==> src/rtl/pe_mx.sv <==
// rtl/pe_mx.sv - RAVEN systolic PE: gemm MAC plus Horner-loop unary ops; PE_ACC_SAT_EN selects saturating accumulate
module pe_mx #(
    parameter int INT_BW   = 5,
    parameter int FRA_BW   = 10,
    parameter int MUL_BW   = 16,
    parameter int ACC_BW   = 32,
    parameter int ITER_MAX = 8,
    parameter int CNT_BW   = $clog2(ITER_MAX + 1)
) (
    input  logic              clk,
    input  logic              rst_n,
    input  logic [1:0]        mode_i,
    input  logic              start_i,
    input  logic [CNT_BW-1:0] n_terms_i,
    input  logic              valid_i,
    input  logic [MUL_BW-1:0] x_i,
    input  logic [MUL_BW-1:0] wc_i,
    input  logic [MUL_BW-1:0] var_i,
    input  logic [ACC_BW-1:0] o_i,
    output logic [MUL_BW-1:0] x_o,
    output logic [MUL_BW-1:0] wc_o,
    output logic [MUL_BW-1:0] var_o,
    output logic [ACC_BW-1:0] o_o,
    output logic              valid_o,
    output logic              busy_o,
    output logic              done_o
);

    if ((MUL_BW != 1 + INT_BW + FRA_BW) || (ACC_BW < 2 * MUL_BW)) begin : g_cfg_err
        $error("pe_mx: inconsistent fixed-point parameters");
    end

    typedef enum logic [1:0] {
        S_IDLE = 2'd0,
        S_LOAD = 2'd1,
        S_ITER = 2'd2,
        S_DONE = 2'd3
    } state_t;

    localparam logic [1:0] MODE_GEMM = 2'b00;

    state_t              state_q, state_d;
    logic [MUL_BW-1:0]   wreg_q, wreg_d;
    logic [MUL_BW-1:0]   ireg_q, ireg_d;
    logic                v1_q, v1_d;
    logic [MUL_BW-1:0]   vreg_q, vreg_d;
    logic [ACC_BW-1:0]   acc_q, acc_d;
    logic [CNT_BW-1:0]   cnt_q, cnt_d;
    logic [ACC_BW-1:0]   o_q, o_d;
    logic                valid_q, valid_d;
    logic                done_q, done_d;
    logic [MUL_BW-1:0]   x_fwd_q, x_fwd_d;
    logic [MUL_BW-1:0]   wc_fwd_q, wc_fwd_d;
    logic [MUL_BW-1:0]   var_fwd_q, var_fwd_d;

    logic                gemm_en;
    logic [ACC_BW-1:0]   gemm_sum;
    logic [ACC_BW-1:0]   coef_acc;
    logic [ACC_BW-1:0]   horner_sum;

    function automatic logic [ACC_BW-1:0] acc_add(input logic [ACC_BW-1:0] a,
                                                  input logic [ACC_BW-1:0] b);
        logic [ACC_BW-1:0] s;
`ifdef PE_ACC_SAT_EN
        s = a + b;
        if ((a[ACC_BW-1] == b[ACC_BW-1]) && (s[ACC_BW-1] != a[ACC_BW-1]))
            s = {a[ACC_BW-1], {(ACC_BW-1){~a[ACC_BW-1]}}};
`else
        s = a + b;
`endif
        return s;
    endfunction

    function automatic logic [ACC_BW-1:0] sext_mul(input logic [MUL_BW-1:0] a,
                                                   input logic [MUL_BW-1:0] b);
        logic signed [ACC_BW-1:0] ae;
        logic signed [ACC_BW-1:0] be;
        ae = $signed({{(ACC_BW-MUL_BW){a[MUL_BW-1]}}, a});
        be = $signed({{(ACC_BW-MUL_BW){b[MUL_BW-1]}}, b});
        return ae * be;
    endfunction

    function automatic logic [ACC_BW-1:0] coef_ext(input logic [MUL_BW-1:0] c);
        return {{(ACC_BW-MUL_BW-FRA_BW){c[MUL_BW-1]}}, c, {FRA_BW{1'b0}}};
    endfunction

    // Argument is acc without its low FRA_BW bits; in range when all bits above the
    // MUL_BW-wide window are copies of the window's sign bit.
    function automatic logic [MUL_BW-1:0] narrow(input logic [ACC_BW-FRA_BW-1:0] a);
        logic [ACC_BW-FRA_BW-MUL_BW:0] top;
        top = a[ACC_BW-FRA_BW-1:MUL_BW-1];
        if ((top == '0) || (top == '1))
            return a[MUL_BW-1:0];
        else if (!a[ACC_BW-FRA_BW-1])
            return {1'b0, {(MUL_BW-1){1'b1}}};
        else
            return {1'b1, {(MUL_BW-1){1'b0}}};
    endfunction

    assign gemm_en    = (state_q == S_IDLE) && (mode_i == MODE_GEMM);
    assign gemm_sum   = acc_add(sext_mul(wreg_q, ireg_q), o_i);
    assign coef_acc   = coef_ext(wc_i);
    assign horner_sum = acc_add(sext_mul(narrow(acc_q[ACC_BW-1:FRA_BW]), vreg_q), coef_acc);

    always_comb begin
        state_d   = state_q;
        wreg_d    = wreg_q;
        ireg_d    = ireg_q;
        v1_d      = 1'b0;
        vreg_d    = vreg_q;
        acc_d     = acc_q;
        cnt_d     = cnt_q;
        o_d       = o_q;
        valid_d   = 1'b0;
        done_d    = 1'b0;
        x_fwd_d   = x_i;
        wc_fwd_d  = wc_i;
        var_fwd_d = var_i;

        // v1_q can only be set from IDLE, so stage two never collides with a DONE entry.
        if (gemm_en) begin
            wreg_d = wc_i;
            ireg_d = x_i;
            v1_d   = valid_i;
        end
        if (v1_q) begin
            o_d     = gemm_sum;
            valid_d = 1'b1;
        end

        case (state_q)
            S_IDLE: begin
                if (start_i && (mode_i != MODE_GEMM) && (n_terms_i != '0)) begin
                    vreg_d  = var_i;
                    acc_d   = coef_acc;
                    cnt_d   = n_terms_i - CNT_BW'(1);
                    state_d = S_LOAD;
                end
            end
            S_LOAD: begin
                state_d = (cnt_q != '0) ? S_ITER : S_DONE;
            end
            S_ITER: begin
                if (valid_i) begin
                    acc_d = horner_sum;
                    cnt_d = cnt_q - CNT_BW'(1);
                    if (cnt_q == CNT_BW'(1))
                        state_d = S_DONE;
                end
            end
            S_DONE: begin
                state_d = S_IDLE;
            end
            default: begin
                state_d = S_IDLE;
            end
        endcase

        // Result registers load on entry so o_o/valid_o/done_o are all visible during DONE.
        if (state_d == S_DONE) begin
            o_d     = acc_d;
            valid_d = 1'b1;
            done_d  = 1'b1;
        end
    end

    always_ff @(posedge clk or negedge rst_n) begin
        if (!rst_n) begin
            state_q   <= S_IDLE;
            wreg_q    <= '0;
            ireg_q    <= '0;
            v1_q      <= 1'b0;
            vreg_q    <= '0;
            acc_q     <= '0;
            cnt_q     <= '0;
            o_q       <= '0;
            valid_q   <= 1'b0;
            done_q    <= 1'b0;
            x_fwd_q   <= '0;
            wc_fwd_q  <= '0;
            var_fwd_q <= '0;
        end else begin
            state_q   <= state_d;
            wreg_q    <= wreg_d;
            ireg_q    <= ireg_d;
            v1_q      <= v1_d;
            vreg_q    <= vreg_d;
            acc_q     <= acc_d;
            cnt_q     <= cnt_d;
            o_q       <= o_d;
            valid_q   <= valid_d;
            done_q    <= done_d;
            x_fwd_q   <= x_fwd_d;
            wc_fwd_q  <= wc_fwd_d;
            var_fwd_q <= var_fwd_d;
        end
    end

    assign x_o     = x_fwd_q;
    assign wc_o    = wc_fwd_q;
    assign var_o   = var_fwd_q;
    assign o_o     = o_q;
    assign valid_o = valid_q;
    assign done_o  = done_q;
    assign busy_o  = (state_q != S_IDLE);

endmodule

==> config.mk <==
export PLATFORM = ihp-sg13g2
export DESIGN_NAME = pe_mx
export DESIGN_NICKNAME = d
export VERILOG_FILES = /design/src/rtl/pe_mx.sv
export SDC_FILE = /design/constraint.sdc
export NUM_CORES = 2
export LEC_CHECK = 0
export BUFFER_PORTS_ARGS = -buffer_cell sg13g2_buf_2
export CAP_MARGIN = 20
export CORE_UTILIZATION = 65
export DETAILED_ROUTE_END_ITERATION = 6
export GPL_ROUTABILITY_DRIVEN = 0
export PLACE_DENSITY = 0.83
export SLEW_MARGIN = 10
export SYNTH_ARGS = -nofsm -noshare
export SYNTH_HDL_FRONTEND = slang
export SYNTH_SLANG_ARGS = --single-unit
==> constraint.sdc <==
create_clock -name clk -period 10.6 [get_ports clk]
set_clock_uncertainty 0.2 [all_clocks]
set_input_delay 2.12 -clock clk [delete_from_list [all_inputs] [get_ports clk]]
set_output_delay 2.12 -clock clk [all_outputs]
set_load 0.1 [all_outputs]
### Word level (Yosys, flattened, before mapping)

Index checks and enable logic that the tools add are counted.

| operators by class | value |
|---|---|
| $add $sub $neg | 4 |
| multipliers | 2 |
| divide/modulo/power cells | 0 |
| $lt $le $gt $ge | 0 |
| equality and inequality tests | 8 |
| shifts and indexed selects | 0 |
| muxes and demuxes | 19 |
| bitwise operators | 0 |
| reductions and logical operators | 15 |

Operators with widths:

| cell | count |
|---|---|
| $mux W32 | 4 |
| $add A32 B32 Y32 | 2 |
| $mul A16 B16 Y32 | 2 |
| $pmux W32 S2 | 1 |
| $mux W16 | 2 |
| $mux W4 | 2 |
| $pmux W2 S4 | 1 |
| $pmux W4 S2 | 1 |
| $reduce_bool A2 Y1 | 4 |
| $reduce_bool A4 Y1 | 2 |
| $sub A4 B1 Y4 const B | 2 |
| $eq A7 B7 Y1 const B | 1 |
| $logic_not A7 Y1 | 1 |
| $eq A2 B2 Y1 const B | 3 |
| $mux W2 | 3 |
| $mux W1 | 5 |
| $eq A4 B1 Y1 const B | 1 |
| $logic_not A2 Y1 | 2 |
| $logic_and A1 B1 Y1 | 3 |
| $reduce_and A3 Y1 | 1 |
| $eq A2 B1 Y1 const B | 1 |
| $ne A2 B1 Y1 const B | 1 |
| $ne A2 B2 Y1 const B | 1 |
| $reduce_and A2 Y1 | 1 |
| $logic_or A1 B1 Y1 | 1 |

| word-level totals | value |
|---|---|
| register bits | 169 |
| bits in latches | 0 |
| memory bits (writable) | 0 |
| memory bits (read-only) | 0 |
| bits of input ports | 90 |
| output and inout port bits | 83 |
| memories kept | 0 |

### Logic depth before layout (Yosys ltp)

| depth | value |
|---|---|
| depth in word-level cells | 8 |
| depth in mapped cells | 49 |
| mapped depth without buffers | 34 |

### Worst setup path before layout

No wires, ideal clock.

| timing | value |
|---|---|
| kind | in2reg |
| from | input o_i[1] |
| to | register o_q[29] (netlist: o_o[29]) |
| setup time | 127 ps |
| arrival time | 6118 ps |
| path slack | 4156 ps |
| stages on the path | 39 |
| path buffers | 6 |
| cell sequence | buf_1 > nand2_1 > o21ai_1 > nand2_1 > xor2_1 > xnor2_1 > a21oi_1 > o21ai_1 > and2_1 > a21oi_1 > nor2_1 > o21ai_1 > and2_1 > buf_1 > a221oi_1 > buf_1 > nor4_1 > nor4_1 > [... 3 more ...] > o21ai_1 > buf_1 > a22oi_1 > o21ai_1 > buf_2 > a221oi_1 > nor3_1 > buf_2 > o21ai_1 > nand2_1 > a22oi_1 > nand2_1 > nand2_1 > a22oi_1 > o21ai_1 > xnor2_1 > a21o_1 > o21ai_1 |

| between the ends | value |
|---|---|
| longest elaborated chain between the ends | 3 |

Ends and longest elaborated chain:

| element | line | RTL |
|---|---|---|
| start: declaration | 19 | `input logic [ACC_BW-1:0] o_i,` |
| $add A32 B32 Y32 | 69 | `s = a + b;` |
| $mux W32 | 126 | `if (v1_q) begin` |
| $mux W32 | 160 | `if (state_d == S_DONE) begin` |
| end signal: assignment | 176 | `o_q <= '0;` |
| end signal: assignment | 190 | `o_q <= o_d;` |
| end: declaration | 49 | `logic [ACC_BW-1:0] o_q, o_d;` |

Every way passes these cells. The select of a mux whose other input is x is not followed.
A chain may end at the register's enable or synchronous reset.

### Worst setup path in the final report

Same ends and word-level chain as after synthesis.

==> metrics.md <==
| Metric | Value |
|---|---|
| Status | `finished, violations left` |
| CTS H-tree lvls | `5` |
| Fin crit period | `7.42 ns` |
| Root Driver | `buf_16` |
| Grt total ovfl | `0` |
| Register-to-register setup slack | `3.31 ns` |
| Yosys cell types | `36` |
| CTS tree | `done` |
| Clock Sinks | `169` |
| Overall die height | `354 um` |
| Post_cts resized | `0` |
| RSZ-0062 raised after global routing | `false` |
| Mux contribution to synthesized area | `0.0110` |
| Ant. Diodes | `0` |
| Worst Setup SP | `o_i[1]` |
| FF-to-FF path depth | `36` |
| CTS Buf Count | `49` |
| Die W | `354 um` |
| Worst Hold Class | `reg2reg` |
| Failing checks | `fanout limit` |
| Mean area per synthesized cell | `11.1 sq um` |
| Tap Count | `0` |
| TritonRoute pass-1 iters | `5` |
| Port bufs | `172` |
| Top cell by count, worst path | `o21ai_1` |
| DP Wirelength | `roughly 130000 um` |
| Via count | `40400` |
| Critical path class | `in2reg` |
| Worst Tran Pin Value | `0.960 ns` |
| Clk buf depth | `3` |
| # nets final | `6012` |
| Reg-to-Reg Start | `acc_q[28]$_DFF_PN0_` |
| Fill cells | `5426` |
| Crit path DAT | `7.39 ns` |
| Setup Buffers After CTS | `0` |
| Final wirelength | `161000 um` |
| Crit-path max cell delay | `about 0.44 ns` |
| Simple-gate area share of the yosys netlist | `0.292` |
| Final hold violation count | `0` |
| Seq/Total Area, Yosys | `0.125` |
| Total GRT Usage | `0.162` |
| WL/cell | `27.2 um` |
| Main combinational cell family by area after synthesis | `simple AND/OR/NAND/NOR gates` |
| Setup TNS | `0 ns` |
| Antenna violations before repair | `0` |
| Complex-gate fraction of the synthesized area | `0.223` |
| Crit Path Max Fanout | `6` |
| Ratio of cells with drive above 1 in the final layout | `0.0412` |
| Relative slew slack | `0.617` |
| Peak Freq | `0.135 GHz` |
| Initial Util | `0.654` |
| Max-fanout violation count | `1` |
| Setup violations, final | `0` |
| Yosys warns | `1` |
| Initial DRC count | `3669` |
| CP endpoint | `o_o[29]$_DFFE_PN0P_` |
| First-pass GRT wire length | `246000 um` |
| Clock Latency Late Sink | `0.31 ns` |
| DIE AREA | `around 130000 sq um` |
| Post-CTS Hold Buffers | `0` |
| Fin crit share | `0.700` |
| Reg2reg end | `o_o[30]$_DFFE_PN0P_` |
| Core box area | `101000 sq um` |
| Req. time, crit path | `10.57 ns` |
| Post-DRT Antenna Nets | `0` |
| Worst-path clk slew | `0.02 ns` |
| Vias per cell | `6.81` |
| Xor/xnor share of the synthesized area | `0.245` |
| I/O pins | `173` |
| Slew Limit Fails | `0` |
| Syn-to-layout area delta | `1.23%` |
| Crit-path slowest cell | `nor3_1` |
| Syn Nets | `6071` |
| Vias in the first global route | `around 37000` |
| Yosys reg bits | `169` |
| Largest net degree at the start of global routing | `17` |
| Area of the multi-input gates | `51000 sq um` |
| Post-Synthesis Cells | `5981` |
| CP startpoint kind | `input pin` |
| Seq. cell area | `8280 sq um` |
| DRC Markers | `0` |
| Cell area after synthesis | `66200 sq um` |
| Final hold slack | `~0.11 ns` |
| Endpoint class of the critical path | `flop` |
| Site row count | `84` |
| Max-Cap Viols | `0` |
## worst min path at each step
| stage | startpoint | to | cells after the start |
|---|---|---|---|
| 2_1_floorplan | acc_q[5]$_DFF_PN0_ | acc_q[5]$_DFF_PN0_ | 2 |
| 3_3_place_gp | cnt_q[2]$_DFFE_PN0P_ | cnt_q[2]$_DFFE_PN0P_ | 2 |
| 3_5_place_dp | cnt_q[3]$_DFFE_PN0P_ | cnt_q[3]$_DFFE_PN0P_ | 2 |
| 4_1_cts | cnt_q[2]$_DFFE_PN0P_ | cnt_q[2]$_DFFE_PN0P_ | 2 |
| 5_1_grt | cnt_q[2]$_DFFE_PN0P_ | cnt_q[2]$_DFFE_PN0P_ | 2 |
| 6_report | cnt_q[2]$_DFFE_PN0P_ | cnt_q[2]$_DFFE_PN0P_ | 2 |
## worst max-delay path, delay by kind of cell
family	cells	cell delay, ns
AO/OA/AOI/OAI	19	2.86
XOR/XNOR	3	0.39
buffers and inverters	1	0.09
AND/OR/NAND/NOR	11	1.91
## synthesized netlist by cell type
master	n	area, sq um
o21ai_1	712	6460
nor2_1	466	3380
and3_2	1	12.7
nor4_1	25	272
nand2_1	913	6630
buf_2	90	816
nor4_2	7	152
a22oi_1	156	1690
nand2b_1	116	1050
or3_1	49	622
and2_1	182	1650
a21oi_2	5	72.6
a21o_1	108	1370
buf_4	56	813
or4_1	10	145
a221oi_1	130	1890
xnor2_1	842	12200
inv_1	190	1030
dfrbpq_1	169	8280
buf_1	507	3680
and3_1	26	330
xor2_1	274	3980
and4_1	21	305
a21oi_1	361	3270
nor3_2	2	32.7
nand2_2	6	65.3
nor2_2	2	21.8
or2_1	121	1100
nand3_1	109	989
mux2_1	40	726
buf_16	2	90.7
nand3b_1	19	241
nor2b_1	86	780
buf_8	20	472
nor3_1	81	735
nand4_1	77	838
## metal layers
layer	up-vias	routed length (um)	global-route usage
Metal1	19700	-	-
Metal4	68	17100	0.0176
Metal3	2367	70900	0.257
Metal2	18200	72700	0.386
Metal5	-	718	0.00133
## sequential cells by signal, indices dropped and copies added, names as in the netlist, 2 cells and up
name	cells
o_o	32
wc_o	16
acc_q	32
x_o	16
wreg_q	16
var_o	16
ireg_q	16
state_q	2
vreg_q	16
cnt_q	4
## metrics by stage
stage                     std cells   util  instance area, sq um  setup slack [ns]
after floorplan                5981      -                 66200              4.16
after detailed placement       5871  0.640                 64800              3.18
after global placement         5871  0.640                 64800              3.33
after global routing           5929  0.662                 67000              2.81
after CTS                      5929  0.662                 67000              3.39
final                          5929  0.662                 67000              3.18
## layout by cell type, fill, tap and decap left out, types with 2 or more instances in the layout
master    synthesis  final
nand2_1         913    913
xnor2_1         842    842
o21ai_1         712    712
nor2_1          466    466
buf_1           507    393
a21oi_1         361    361
xor2_1          274    274
inv_1           190    199
and2_1          182    182
buf_2            90    172
dfrbpq_1        169    169
a22oi_1         156    156
a221oi_1        130    130
or2_1           121    121
nand2b_1        116    116
nand3_1         109    109
a21o_1          108    108
nor2b_1          86     86
nor3_1           81     81
nand4_1          77     77
or3_1            49     49
buf_16            2     49
mux2_1           40     40
and3_1           26     26
nor4_1           25     25
and4_1           21     21
nand3b_1         19     19
or4_1            10     10
nor4_2            7      7
nand2_2           6      6
a21oi_2           5      5
nor3_2            2      2
nor2_2            2      2
## cell type report
class / instances / area share
clock buffers: 49 / 0.0332
clock inverters: 9 / 0.000731
inverters: 190 / 0.0154
multi-input cells: 4947 / 0.761
flip-flops and latches: 169 / 0.123
repair buffers: 565 / 0.0658
## cell families (layout without fill, tap and decap cells)
kind of cell | after synthesis | after routing
AO/OA/AOI/OAI | 1472 | 1472
XOR/XNOR | 1116 | 1116
multiplexers | 40 | 40
buffers and inverters | 865 | 813
AND/OR/NAND/NOR | 2319 | 2319
flip-flops | 169 | 169
Power is left out: the tool's default activity adds up to more than one toggle a clock period on the data nets, which glitch-free logic cannot reach.
